[config.mk]
export PLATFORM = asap7
export DESIGN_NAME = spl_multi
export DESIGN_NICKNAME = d
export VERILOG_FILES = /design/src/rtl/spl_multi_pkg.sv /design/src/rtl/spl_level_enc.sv /design/src/rtl/spl_multi.sv
export SDC_FILE = /design/constraint.sdc
export NUM_CORES = 1
export LEC_CHECK = 0
export BUFFER_PORTS_ARGS = -buffer_cell BUFx2_ASAP7_75t_R
export CORE_MARGIN = 1.2
export CORE_UTILIZATION = 30
export CORNER = WC
export CTS_BUF_LIST = BUFx2_ASAP7_75t_R BUFx4_ASAP7_75t_R BUFx8_ASAP7_75t_R
export DETAILED_ROUTE_END_ITERATION = 8
export GPL_TIMING_DRIVEN = 0
export MAX_ROUTING_LAYER = M5
export PLACE_DENSITY = 0.53
export SKIP_CTS_REPAIR_TIMING = 1
export SLEW_MARGIN = 20
export SYNTH_ARGS = -nofsm -noshare
export SYNTH_HDL_FRONTEND = slang
export SYNTH_SLANG_ARGS = --single-unit
[constraint.sdc]
# times in ps, capacitances in fF
create_clock -name ck -period 1290 [get_ports ck]
set_clock_uncertainty 5 [all_clocks]
set_input_delay 258 -clock ck [delete_from_list [all_inputs] [get_ports ck]]
set_output_delay 258 -clock ck [all_outputs]
set_load 2 [all_outputs]
[src/rtl/spl_multi_pkg.sv]
// Shared types and width helpers for the multi-channel SPL meter.
package spl_multi_pkg;

  typedef enum logic {
    RD_IDLE  = 1'b0,
    RD_VALID = 1'b1
  } rd_state_t;

  function automatic int ch_width(input int n);
    return (n <= 1) ? 1 : $clog2(n);
  endfunction

  function automatic int lvl_width(input int w);
    return (w <= 2) ? 1 : $clog2(w);
  endfunction

  // Counter width able to hold the value n itself (at least one bit)
  function automatic int cnt_width(input int n);
    return (n < 1) ? 1 : $clog2(n + 1);
  endfunction

endpackage

[src/rtl/spl_level_enc.sv]
// Level code encoder: leading zeros of peak[W-2:0], clamped to the all-ones code.
module spl_level_enc #(
  parameter int W     = 16,
  parameter int LVL_W = 4
) (
  input  logic [W-1:0]     peak,
  output logic [LVL_W-1:0] level
);
  localparam int MAXL = (1 << LVL_W) - 1;

  int   cnt;
  logic unused_msb;

  // Ascending scan: the highest set bit is the last to write cnt
  always_comb begin
    cnt = W - 1;
    for (int i = 0; i <= W - 2; i++) begin
      if (peak[i]) cnt = W - 2 - i;
    end
  end

  assign level      = (cnt > MAXL) ? LVL_W'(MAXL) : LVL_W'(cnt);
  assign unused_msb = peak[W-1];

endmodule

[src/rtl/spl_multi.sv]
// Multi-channel SPL meter: per-channel peak hold, hold timer, linear decay, registered read port.
// Optional level encoder enabled by defining SPL_MULTI_LEVEL_EN; otherwise rd_level is tied to 0.
//
//  state    | meaning
//  RD_IDLE  | no read data presented, rd_valid=0
//  RD_VALID | read data registered last cycle, rd_valid=1
module spl_multi
  import spl_multi_pkg::*;
#(
  parameter  int W          = 16,
  parameter  int CHANS      = 4,
  parameter  int HOLD       = 8,
  parameter  int DECAY_STEP = 1,
  localparam int CH_W       = ch_width(CHANS),
  localparam int LVL_W      = lvl_width(W)
) (
  input  logic             ck,
  input  logic             rst_n,
  input  logic             clear,
  input  logic             in_valid,
  input  logic [CH_W-1:0]  in_chan,
  input  logic [W-1:0]     in,
  input  logic             decay_en,
  input  logic             rd_en,
  input  logic [CH_W-1:0]  rd_chan,
  output logic             rd_valid,
  output logic [W-1:0]     rd_peak,
  output logic [LVL_W-1:0] rd_level
);
  localparam int              HW       = cnt_width(HOLD);
  localparam logic [HW-1:0]   HOLD_V   = HW'(HOLD);
  localparam logic [W-1:0]    STEP     = W'(DECAY_STEP);
  localparam logic [W-1:0]    MOST_NEG = {1'b1, {(W-1){1'b0}}};
  localparam logic [W-1:0]    MAG_MAX  = {1'b0, {(W-1){1'b1}}};

  logic [W-1:0]  peak_q [CHANS];
  logic [W-1:0]  peak_d [CHANS];
  logic [HW-1:0] hold_q [CHANS];
  logic [HW-1:0] hold_d [CHANS];
  logic [W-1:0]  mag;
  logic [W-1:0]  sel_peak;
  rd_state_t     state_q, state_d;

  // Most-negative input has no positive counterpart in W bits, so it saturates
  always_comb begin
    if (in == MOST_NEG)  mag = MAG_MAX;
    else if (in[W-1])    mag = -in;
    else                 mag = in;
  end

  // Out-of-range in_chan matches no channel and is dropped naturally
  always_comb begin
    for (int c = 0; c < CHANS; c++) begin
      peak_d[c] = peak_q[c];
      hold_d[c] = hold_q[c];
      if (clear) begin
        peak_d[c] = '0;
        hold_d[c] = '0;
      end else if (in_valid && (in_chan == CH_W'(c)) && (mag >= peak_q[c])) begin
        peak_d[c] = mag;
        hold_d[c] = HOLD_V;
      end else if (decay_en) begin
        if (hold_q[c] != '0) hold_d[c] = hold_q[c] - HW'(1);
        else                 peak_d[c] = (peak_q[c] > STEP) ? peak_q[c] - STEP : '0;
      end
    end
  end

  always_ff @(posedge ck or negedge rst_n) begin
    if (!rst_n) begin
      for (int c = 0; c < CHANS; c++) begin
        peak_q[c] <= '0;
        hold_q[c] <= '0;
      end
    end else begin
      for (int c = 0; c < CHANS; c++) begin
        peak_q[c] <= peak_d[c];
        hold_q[c] <= hold_d[c];
      end
    end
  end

  always_comb begin
    sel_peak = '0;
    for (int c = 0; c < CHANS; c++) begin
      if (rd_chan == CH_W'(c)) sel_peak = peak_q[c];
    end
  end

  always_comb begin
    state_d = rd_en ? RD_VALID : RD_IDLE;
  end

  always_ff @(posedge ck or negedge rst_n) begin
    if (!rst_n) state_q <= RD_IDLE;
    else        state_q <= state_d;
  end

  assign rd_valid = (state_q == RD_VALID);

  always_ff @(posedge ck or negedge rst_n) begin
    if (!rst_n)     rd_peak <= '0;
    else if (rd_en) rd_peak <= sel_peak;
  end

`ifdef SPL_MULTI_LEVEL_EN
  logic [LVL_W-1:0] sel_level;

  spl_level_enc #(
    .W     (W),
    .LVL_W (LVL_W)
  ) u_level_enc (
    .peak  (sel_peak),
    .level (sel_level)
  );

  always_ff @(posedge ck or negedge rst_n) begin
    if (!rst_n)     rd_level <= '1;
    else if (rd_en) rd_level <= sel_level;
  end
`else
  assign rd_level = '0;
`endif

endmodule
==> out/results.txt, run 1 <==
The run finished with clean final reports. In the routed layout, each cell is associated on average with a via count of 8.16. Hold is met by 99.7 ps. The tools report the endpoint of the worst hold path as hold_q[3]$_DFFE_PN0P_. For the worst flop-to-flop path, the logic depth is 10.

For the maximum clock rate, the log shows 1.07 GHz. Together, buffers and inverters on the worst path number 5. The path class of the lowest-slack min-delay path is flop to flop.

The remaining design rule violation count was 0. During I/O placement, the number of pins put on the boundary was 47. Along the worst path, the maximum fanout reaches 10. VDD sags by at most 1.25 mV.

Walking the worst path, the cells encountered are BUFx2 > BUFx3 > OR4x1 > OR3x1 > OAI21x1 > BUFx2 > XNOR2x2 > AND2x2 > AO32x1 > AO32x1 > AOI21x1 > BUFx3 > AND2x2 > BUFx3 > AO221x1. The critical path starts at in[0]. Before antenna repair, the detailed router went through 4 iterations. The H-tree generated during clock tree synthesis spans 3 levels.

The run gives 2.42% as the M4 demand-to-capacity share in global routing. Detailed placement finished with a half-perimeter wire length of 3080 um. Input and output buffers added on the ports amount to 37. For this design the static power due to leakage is 1420 nW. Measured along the x axis, the die boundary spans 23.3 um. The most common cell type on the critical path was BUFx3_ASAP7_75t_R. The peak per-stage delay on the critical path is 81 ps, and the floorplan die height is 23.3 um. Number of buffers between clock root and the deepest sink: 2. Summed over all failing endpoints, the final setup total negative slack is 0 ps. The global-route layer with the greatest usage is M2. Worst flop-to-flop path endpoint: peak_q[43]$_DFFE_PN0P_. The number of hold violations in the final report is 0, and the max-capacitance violation count is 0.

The post-synth design cell area is 130 sq um. After clock tree synthesis, the clock-pin slew on the worst setup and hold paths is 49 ps. After synthesis, the netlist uses 47 different library cells.

The later-pin clock latency in the skew report came out at 105 ps. The logs give 1020 for the instance count of the mapped netlist and 1005 ps for the critical path arrival. The logs give 11.5% for the total track usage and 28.2% for the part of the Yosys area used for sequential elements. The run gives 1 as the yosys synthesis warning count.

For this configuration, the core starts out at a cell density of 30.6%. Wires add up to 4060 um. The global-route wire length before repair was 5760 um; the layout cell share with drive strength beyond 1 was 35.5%.

Prior to clock tree synthesis, the placed netlist has a worst setup slack of 252 ps. Leaving out fill and tap cells, the most frequent cells in the layout are INVx1_ASAP7_75t_R, BUFx2_ASAP7_75t_R, DFFASRHQNx1_ASAP7_75t_R, TIEHIx1_ASAP7_75t_R, AND3x1_ASAP7_75t_R. Startpoint of the worst register-to-register path: peak_q[35]$_DFFE_PN0P_. Power comes to 0.515 mW. The cell type of the slowest stage on the worst timing path was OR4x1_ASAP7_75t_R.

The leading cell type in the layout, fill and taps excluded is INVx1_ASAP7_75t_R. The logs give 619 ps for the flop-to-flop setup slack and 1359 ps for the data required time of the worst path. The number of diodes added for antenna fixing was 0; the M2 global-route usage was 21.2%.

After detailed routing, the average wire length per cell comes to 3.06 um. The floorplan step defined a die boundary enclosing 541 sq um. The worst setup path is of the primary input to flop kind. In the final design database the tool counted 1195 nets.

The logs give 43.5% for the relative max-transition margin and 354 ps for the smallest setup slack after layout. The routed length on M3 was 1960 um. The worst setup path is launched from a primary input. Family of cells with the greatest summed delay on the critical path: buffers and inverters. Dividing the synthesized area by the synthesized cell count gives 0.128 sq um. The count of nets left with antenna violations once routing finished came out at 0. STA classifies the critical path endpoint as a flop. The tools report the via count of the first global-routing pass as 9098. The synthesis-to-finish area growth was 10.9%. For the sum of overflow across all layers after global routing, the log shows 0. Global routing used 17.8% of the available M3 tracks. Detailed routing placed a total of 388 um of wire on M4. Setup repair after global routing left no endpoint under its margin. After filler insertion, the fill cell instance count of the layout stands at 2117. The synthesized design contains 97 register bits. The final number of max-transition violations was 0; the fraction of the cycle the final worst path needs was 72.6%.

The largest net degree at the start of global routing is 44. The TritonCTS buffer count is 9, and the number of cells on the worst hold path is 2. The routed length on M2 came out at 1630 um. Detailed routing inserted a total of 10800 vias.

The worst hold path begins at hold_q[3]$_DFFE_PN0P_. The tools report the area of the core as 427 sq um. Root buffer cell: BUFx4_ASAP7_75t_R. In this run the power density over the cells is 3560 nW/um^2. CTS saw 97 sinks. TritonCTS built the clock tree.

Setup violations remaining at the end of the flow were counted as 0. At the pin with the least slew margin, the transition time is 181 ps. The DRC marker count from the first detailed-route iteration was 323.

The site row count is 76. The routed design could run at a clock period as short as 936 ps. At the end of routability-driven placement, the weighted congestion stood at 0.704.
==> registers in the layout, summed over array words and instances, names as in the netlist <==
| name | count |
|---|---|
| hold_q | 16 |
| rd_peak | 16 |
| rd_valid | 1 |
| peak_q | 64 |
==> synthesized netlist by cell type, drive strengths merged <==
master / instances / area, sq um
NOR2: 44 / 3.85
XOR2: 12 / 1.94
AOI221: 2 / 0.408
AND5: 14 / 1.63
AOI22: 9 / 1.31
AO33: 1 / 0.146
AND2: 67 / 5.98
DFFASRHQN: 97 / 36.8
OR2: 8 / 0.700
TIEHI: 1 / 0.0437
OAI22: 4 / 0.583
AO32: 11 / 1.28
MAJ: 10 / 1.31
OAI21: 11 / 1.28
AOI21: 17 / 1.98
AO211: 11 / 2.57
NOR3: 7 / 1.12
OA21: 52 / 5.31
INV: 107 / 4.69
AND3: 94 / 8.24
AOI211: 1 / 0.175
OR5: 4 / 0.467
NAND2: 58 / 5.13
BUF: 79 / 6.24
AO222: 12 / 2.10
OA22: 8 / 1.17
TIELO: 1 / 0.0437
OR3: 30 / 2.64
AO221: 37 / 5.39
AO22: 10 / 1.31
OA222: 3 / 0.525
NAND3: 3 / 0.481
XNOR2: 58 / 9.30
AND4: 32 / 3.27
OA31: 6 / 1.31
OA211: 33 / 3.85
OR4: 8 / 0.816
AO21: 58 / 5.07
==> tightest hold or removal path, delay by kind of cell, from the launching register on <==
kind	cells	cell delay, ps
flip-flops	1	90
AO/OA/AOI/OAI	2	44
==> stage by stage <==
stage	area, sq um	cells	utilization (%)
finish	145	1325	33.9
global route	145	1325	33.9
CTS	145	1325	33.9
detailed placement	143	1310	33.5
global placement	142	1308	33.3
floorplan	135	1119	-
==> area by class of cell <==
type	instances	area, sq um	share of cell area, %
multi-input combinational	735	82.7	57.2
inverter	107	4.69	3.25
timing repair buffer	39	3.53	2.44
tie	101	4.42	3.05
buffer	79	6.24	4.31
tap	152	4.43	3.06
clock inverter	5	0.889	0.615
sequential	97	36.8	25.4
clock buffer	10	0.991	0.686
==> how the worst max path moves through the flow <==
stage               cells after the start                     end  slack [ps]
global placement                       15  peak_q[20]$_DFFE_PN0P_         249
floorplan                              14  peak_q[27]$_DFFE_PN0P_         373
finish                                 15  peak_q[20]$_DFFE_PN0P_         354
global route                           15  peak_q[20]$_DFFE_PN0P_         345
CTS                                    15  peak_q[22]$_DFFE_PN0P_         367
detailed placement                     15  peak_q[22]$_DFFE_PN0P_         252
==> power by group <==
group          internal [mW]  switching [mW]
Combinational          0.195           0.160
Sequential            0.0877          0.0323
Clock                 0.0124          0.0262
Total                  0.295           0.219
==> logic make-up (layout without fill, tap and decap cells) <==
| logic type | count (synthesis) | after routing | share of synthesized area [%] |
|---|---|---|---|
| XOR/XNOR | 70 | 70 | 8.62 |
| adder cells (fa/ha/maj) | 10 | 10 | 1.01 |
| other | 2 | 101 | 0.0671 |
| AO/OA/AOI/OAI | 286 | 286 | 27.4 |
| AND/OR/NAND/NOR | 369 | 369 | 26.3 |
| flip-flops | 97 | 97 | 28.2 |
| buffers and inverters | 186 | 240 | 8.38 |
==> per-layer routing <==
layer / vias to the layer above / part of all wire, %
M7: - / 0
M2: 6197 / 40
M3: 667 / 48
M6: 0 / 0
M4: 78 / 9.6
M5: 0 / 2.0
M1: 3864 / -
Power figures use the tool's default switching activity.
==> run 2, diff against run 1 <==
- ABC_AREA: not set -> 1
- clock period: 1290 -> 965 ps (I/O delays scaled with it)
==> out/results.txt, run 2 <==
The cell with the most instances after synthesis is OAI21x1_ASAP7_75t_R. The run gives 6320 um (+9.7%) as the global-route wire length before repair. Leaving out fill and tap cells, the most frequent cells in the layout are OAI21x1_ASAP7_75t_R, INVx1_ASAP7_75t_R, NAND2x1_ASAP7_75t_R, NOR2x1_ASAP7_75t_R. The run gives 0 (unchanged) as the residual antenna-violating net count after detailed routing. The mean cell area of the mapped netlist is 0.123 sq um (-3.7%), and the maximum clock rate is 1.08 GHz.

The yosys synthesis warning count was 1 (unchanged). The flow ran to the end, and the final reports show no timing, DRC or antenna violations. The clock edge transition at the registers on the reported setup and hold paths was 30 ps (-19 ps). The total cell area at the placement stage came out at 165 sq um (+16%).

The register with the most flip-flops is peak_q. The leakage power of the design is 1590 nW (+12%). The count of vias placed by the detailed router came out at 11500 (+6.8%). The top cell type's share of synthesized area works out to 24.2% (-4.0 points). The number of buffers between clock root and the deepest sink is 2 (unchanged), and the number of hold violations in the final report is 0 (unchanged). The largest net degree at the start of global routing was 42 (-4.5%). The final routed wire length divided by cell count works out to 2.80 um (-8.7%). The synthesis-to-finish area growth is 9.99%, and the final setup violation count is 0 (unchanged). The mean number of vias per cell works out to 7.42 (-9.0%). For the number of nets at the end of the flow, the log shows 1412 (+18%). The tools report the routed length on M3 as 2160 um (+9.8%). The run gives 329 um (-15%) as the M4 layer wire length in the routed design.

The logs give 1790 um (+10%) for the routed length on M2 and 621 sq um (+15%) for the total die area. TritonCTS built the clock tree. The DRC marker count from the first detailed-route iteration is 188 (-42%), and the setup TNS is 0 ps (unchanged). The worst path uses 96.3% of the clock period. The tools report the site row count as 82 (+7.9%). For the later-pin clock latency in the skew report, the log shows 88 ps (-17 ps). The number of distinct library cell variants in the gate-level netlist after synthesis was 40 (-15%); the instance count of the mapped netlist was 1235 (+21%).

The number of diodes added for antenna fixing is 0 (unchanged), and the share of synthesized flip-flops with an asynchronous set or reset is 100% (unchanged). The die extent in x came out at 24.9 um (+7.1%). Remaining design rule violation count: 0 (unchanged). The number of buffers inserted by port buffering works out to 39 (+5.4%). Count of boundary I/O pins: 47 (unchanged).

The floorplan die height works out to 24.9 um (+7.1%). Ranked by total cell area, the synthesized netlist is headed by DFFASRHQNx1_ASAP7_75t_R, OAI21x1_ASAP7_75t_R, NAND3x1_ASAP7_75t_R. The tools report the area of the core as 497 sq um (+17%). For the post-synth design cell area, the log shows 152 sq um (+17%).

The tools report the post-layout instance area as 167 sq um (+16%). The leading cell type in the layout, fill and taps excluded is OAI21x1_ASAP7_75t_R. The final number of max-transition violations came out at 0 (unchanged). The total design power came out at 0.897 mW (+74%). The type of destination of the critical path was a flop. STA classifies the critical path startpoint as a primary input. The tools report the detailed-placement wirelength estimate as 3370 um (+9.3%). The run gives 23.4% (-20 points) as the relative max-transition margin. Ranked by instance count, the synthesized netlist is headed by OAI21x1_ASAP7_75t_R, INVx1_ASAP7_75t_R, NAND2x1_ASAP7_75t_R. The tools report the deepest level of the CTS H-tree as 3 (unchanged). For the number of sinks handled by clock tree synthesis, the log shows 97 (unchanged). The tools report the root buffer cell as BUFx8_ASAP7_75t_R. For this run, the leading register cell type out of synthesis is DFFASRHQNx1_ASAP7_75t_R. The final RePlAce weighted congestion is 0.650 (-7.7%).

The slew at the pin closest to its max-slew limit is 245 ps (+64.2 ps). Setup repair after global routing left no endpoint under its margin. The max-capacitance violation count is 0 (unchanged), and the data required time of the worst path is 1011 ps (-347 ps). The number of synthesized register bits came out at 97 (unchanged).

The power per standard cell area works out to 5360 nW/um^2 (+51%). The flip-flop count of the largest register after layout was 64 (unchanged); the part of the Yosys area used for sequential elements was 24.2% (-4.0 points). The peak fanout along the critical path came out at 10 (unchanged). The critical path is of the primary input to flop type. The path class of the lowest-slack min-delay path was flop to flop. The TritonCTS buffer count is 9 (unchanged), and the final critical delay including setup and external delays is 929 ps. Layout cell share with drive strength beyond 1: 21.2% (-14 points). The tools report the sum of overflow across all layers after global routing as 0 (unchanged). For the initial core utilization, the log shows 30.6% (about the same). The run gives 4350 um (+7.1%) as the total routed wirelength. The largest registers in the layout are peak_q: 64 flops, hold_q: 16 flops, rd_peak: 16 flops.

The first-pass iteration count of the detailed router was 4 (unchanged). The synthesized design spends more area on one cell type than any other, namely DFFASRHQNx1_ASAP7_75t_R. The critical path arrival came out at 976 ps (-29 ps). The run gives 11.1% (-0.44 points) as the total track usage.

The worst-case vdd ir drop was 1.49 mV (+19%); the via count of the first global-routing pass was 10100 (+11%).
run 2: changes by cell type in the layout (fill, tap and decap cells not counted), sizes merged, moves of 34 or more:
cell   before  now
AND3       94   34
AO221      37    3
NAND3       3   89
XNOR2      58    7
OAI21      11  185
NOR2       44  110
INV       110  167
NAND2      58  162
XOR2       12   50
AOI21      17   60
run 2: logic make-up after synthesis:
family / count (synthesis) / synth area share [%]
DFF: 97 / 24.2
buffers and inverters: 228 / 8.47
and+or+nand+nor: 480 / 33.0
AOI/OAI and AO/OA: 363 / 27.6
other: 2 / 0.0575
xor gates and xnor gates: 57 / 6.01
adders and majority gates: 8 / 0.690
run 2: path summary, 6_finish.rpt:
| check | cells after the start | start | slack, ps | endpoint |
|---|---|---|---|---|
| worst max-delay path | 18 | in[12] | 36 | peak_q[46]$_DFFE_PN0P_ |
| worst min-delay path | 1 | rd_peak[8]$_DFFE_PN0P_ | 78 | rd_peak[8]$_DFFE_PN0P_ |
| worst max register to register | 12 | peak_q[32]$_DFFE_PN0P_ | 292 | peak_q[45]$_DFFE_PN0P_ |
| worst min register to register | 1 | rd_peak[8]$_DFFE_PN0P_ | 78 | rd_peak[8]$_DFFE_PN0P_ |
| max in group asynchronous | 2 | rst_n | 756 | peak_q[48]$_DFFE_PN0P_ |
| min in group asynchronous | 1 | rst_n | 94 | peak_q[25]$_DFFE_PN0P_ |
run 2: metrics by stage:
stage	setup slack, ps	cells	utilization (%)	hold slack [ps]
6_report	35.5	1555	33.6	78.2
5_1_grt	10.2	1555	33.6	80.1
4_1_cts	21.7	1555	33.6	79.2
3_5_place_dp	-73.5	1539	33.2	79.3
3_3_place_gp	-68.5	1537	33.0	79.7
2_1_floorplan	119	1334	-	74.6
run 2: per-layer routing:
metal	vias up	part of all wire [%]	GRT usage (%)
M4	54	7.6	1.68
M6	0	0	-
M2	6602	41	20.5
M5	0	1.7	1.66
M3	610	50	17.4
M1	4277	-	-
M7	-	0	-
run 2: layout make-up:
type	instances	area, sq um
clock buffer	11	1.92
fill	2460	330
timing repair buffer	41	3.79
buffer	66	5.73
multi-input combinational	908	102
inverter	162	7.16
tap	164	4.78
sequential	97	36.8
tie	101	4.42
clock inverter	5	0.350
run 2: worst max-delay path, stage by stage:
cell                 delay, ps
BUFx2_ASAP7_75t_R           26
INVx1_ASAP7_75t_R           26
NAND2x1_ASAP7_75t_R         27
NOR2x1_ASAP7_75t_R          34
AND2x2_ASAP7_75t_R          44
NAND2x2_ASAP7_75t_R         36
NAND2x1_ASAP7_75t_R        116
INVx1_ASAP7_75t_R          107
OA21x2_ASAP7_75t_R          63
OAI21x1_ASAP7_75t_R         28
AOI22x1_ASAP7_75t_R         29
NOR2x1_ASAP7_75t_R          25
OAI21x1_ASAP7_75t_R         18
BUFx4f_ASAP7_75t_R          46
AO21x1_ASAP7_75t_R          38
BUFx3_ASAP7_75t_R           41
BUFx6f_ASAP7_75t_R          42
OAI21x1_ASAP7_75t_R         25
run 2: power breakdown:
group	internal [mW]	switching (mW)	leakage [nW]
combinational	0.292	0.383	1360
clock	0.0318	0.0359	41.3
sequential	0.116	0.0365	192
==> run 3, diff against run 2 <==
- BUFFER_PORTS_ARGS: -buffer_cell BUFx2_ASAP7_75t_R -> not set
- DONT_BUFFER_PORTS: not set -> 1
- PLACE_DENSITY: 0.53 -> 0.52
==> out/results.txt, run 3 (same netlist as run 2, synthesis figures left out) <==
The flow ran to the end, and the final reports show no timing, DRC or antenna violations. The total die area was 621 sq um (unchanged); the final routed wire length divided by cell count was 2.80 um (+0.28%). The relative contribution of combinational cells to total power came out at 75.0% (-0.5 points).

For the design internal power, the log shows 0.432 mW (-1.8%). The leakage power of the design is 1530 nW (-4.0%). The tools report the type of destination of the critical path as a flop.

The tools report the residual antenna-violating net count after detailed routing as 0 (unchanged). The switching part of the total came out at 51.1% (+0.26 points). The share of the core filled with cells in the final layout was 33.0% (-0.67 points); the total track usage was 10.9% (-0.22 points). The number of buffers between clock root and the deepest sink was 2 (unchanged); the floorplan die height was 24.9 um (unchanged). The count of vias placed by the detailed router is 11300 (-1.9%), and the number of buffers inserted by port buffering is 0 (-100%). The clock power share was 7.7% (+0.2 points); the sum of overflow across all layers after global routing was 0 (unchanged).

The logs give 0 (unchanged) for the final setup violation count and 497 sq um (unchanged) for the area of the core. The run gives 1.51 mV (+1.3%) as the worst-case vdd ir drop. The global routing stage identified its most utilized layer as M2.

Start-to-end type of the worst setup path: primary input to flop. The TritonCTS buffer count came out at 9 (unchanged). The initial core utilization was 30.6% (unchanged). The deepest level of the CTS H-tree was 3 (unchanged).

The tools report the critical path arrival as 936 ps (-40 ps). The library cell used most frequently in the layout, excluding fill and tap cells, is OAI21x1_ASAP7_75t_R. The M4 demand-to-capacity share in global routing is 2.40% (+0.72 points). The site row count is 82 (unchanged), and the mean number of vias per cell is 7.48 (+0.75%). The final critical delay including setup and external delays came out at 890 ps (-39.4 ps).

The count of boundary I/O pins was 47 (unchanged). The logs give 0 (unchanged) for the max-capacitance violation count and 3340 um (-1.0%) for the detailed-placement wirelength estimate. The tools report the setup TNS as 0 ps (unchanged). The relative max-transition margin was 29.2% (+5.8 points). Ranked by flip-flop count, first place goes to peak_q. In the final layout, the registers with the most flip-flops are peak_q: 64 flops, hold_q: 16 flops, rd_peak: 16 flops. Final RePlAce weighted congestion: 0.667 (+2.5%).

The tools report the type of element launching the critical path as a primary input. The sequential share of power came out at 17.2% (+0.2 points). Largest net degree at the start of global routing: 98 (+130%). The die extent in x was 24.9 um (unchanged); the DRC marker count from the first detailed-route iteration was 211 (+12%). The logs give 2430 (-1.2%) for the number of fillers in the final layout and 6210 um (-1.8%) for the global-route wire length before repair.

The library cells used most frequently in the layout, excluding fill and tap cells, are OAI21x1_ASAP7_75t_R, INVx1_ASAP7_75t_R, NAND2x1_ASAP7_75t_R, NOR2x1_ASAP7_75t_R. Setup repair after global routing left no endpoint under its margin. Clock tree synthesis selected as its root buffer the cell BUFx8_ASAP7_75t_R. TritonCTS built the clock tree. The number of hold violations in the final report was 0 (unchanged); the slew at the pin closest to its max-slew limit was 226 ps (-18.6 ps).

The via count of the first global-routing pass was 9927 (-2.0%); the number of sinks handled by clock tree synthesis was 97 (unchanged). The tools report the worst hold slack as 70.4 ps (-7.80 ps). Clock edge transition at the registers on the reported setup and hold paths: 32 ps (+3 ps). The power per standard cell area was 5410 nW/um^2 (+0.76%); the number of nets at the end of the flow was 1371 (-2.9%).

The layout cell share with drive strength beyond 1 is 18.7% (-2.5 points), and the synthesis-to-finish area growth is 7.81%. For the M2 global-route usage, the log shows 20.0% (-0.52 points). The logs give 1011 ps (about the same) for the data required time of the worst path and 4 (unchanged) for the first-pass iteration count of the detailed router.

Path class of the lowest-slack min-delay path: primary input to flop. Final number of max-transition violations: 0 (unchanged). The later-pin clock latency in the skew report was 87 ps (-2 ps); the fraction of the cycle the final worst path needs was 92.2% (-4.1 points). The routed length on M2 is 1760 um (-1.3%), and the total routed wirelength is 4250 um (-2.4%). The M4 layer wire length in the routed design came out at 325 um (-1.2%).

For the M3 layer usage reported by global route, the log shows 16.7% (-0.66 points). The switching power summed over all nets was 0.452 mW (-0.73%). The remaining design rule violation count is 0 (unchanged). The total design power was 0.886 mW (-1.2%).

The flip-flop count of the largest register after layout was 64 (unchanged); the number of diodes added for antenna fixing was 0 (unchanged). The peak fanout along the critical path is 10 (unchanged), and the routed length on M3 is 2080 um (-3.5%). The maximum clock rate is 1.12 GHz (+4.4%).
## run 3: cell count changes in the layout (fill, tap and decap cells not counted), sizes merged
cell / previous run / this run
BUF: 118 / 75
CKINVDC: 0 / 2
## run 3: layout make-up
cell class | count | area [sq um] | share of cell area, %
clock inverters | 7 | 1.18 | 0.720
plain buffers | 66 | 5.73 | 3.50
well taps | 164 | 4.78 | 2.92
multi-input cells | 908 | 102 | 62.4
tie cells | 101 | 4.42 | 2.69
inverters | 162 | 7.14 | 4.36
flip-flops and latches | 97 | 36.8 | 22.4
clock buffers | 9 | 1.57 | 0.961
## run 3: final timing paths
kind	startpoint	to	slack (ps)	depth (start not counted)
setup / recovery	in[15]	peak_q[46]$_DFFE_PN0P_	75	18
hold / removal	rd_en	rd_valid$_DFF_PN0_	70	0
setup reg to reg	peak_q[32]$_DFFE_PN0P_	peak_q[45]$_DFFE_PN0P_	306	12
hold reg to reg	rd_peak[13]$_DFFE_PN0P_	rd_peak[13]$_DFFE_PN0P_	77	1
max in group asynchronous	rst_n	hold_q[9]$_DFFE_PN0P_	825	0
min in group asynchronous	rst_n	peak_q[27]$_DFFE_PN0P_	72	0
## run 3: power by group through the flow
| stage | clock network (mW) | logic, mW | registers (mW) |
|---|---|---|---|
| after detailed placement | 0 | 0.663 | 0.155 |
| after global routing | 0.0737 | 0.696 | 0.155 |
| final | 0.0686 | 0.665 | 0.153 |
| after floorplan | 0 | 0.595 | 0.147 |
| after global placement | 0 | 0.660 | 0.154 |
| after CTS | 0.0703 | 0.664 | 0.153 |
## run 3: critical path, stage by stage
cell	delay, ps
BUFx6f_ASAP7_75t_R	25
INVx2_ASAP7_75t_R	17
BUFx6f_ASAP7_75t_R	36
AOI21x1_ASAP7_75t_R	39
XNOR2x2_ASAP7_75t_R	65
NAND2x1_ASAP7_75t_R	103
INVx3_ASAP7_75t_R	66
NAND2x1_ASAP7_75t_R	51
OAI21x1_ASAP7_75t_R	28
OAI21x1_ASAP7_75t_R	33
AOI22x1_ASAP7_75t_R	29
NOR2x1_ASAP7_75t_R	24
OAI21x1_ASAP7_75t_R	18
BUFx4f_ASAP7_75t_R	45
AO21x1_ASAP7_75t_R	38
BUFx3_ASAP7_75t_R	41
BUFx6f_ASAP7_75t_R	42
OAI21x1_ASAP7_75t_R	25
## run 3: per-layer routing
metal | vias to the layer above | share of wire [%]
M7 | - | 0
M1 | 4195 | -
M5 | 0 | 1.8
M3 | 511 | 49
M2 | 6560 | 42
M4 | 57 | 7.7
M6 | 0 | 0
## run 3: metrics by stage
| stage | cell area, sq um | instances | setup slack [ps] |
|---|---|---|---|
| 3_3_place_gp | 161 | 1498 | -9.65 |
| 6_report | 164 | 1514 | 75.0 |
| 5_1_grt | 164 | 1514 | 53.1 |
| 4_1_cts | 164 | 1514 | 82.5 |
| 3_5_place_dp | 161 | 1498 | -11.9 |
| 2_1_floorplan | 156 | 1334 | 119 |
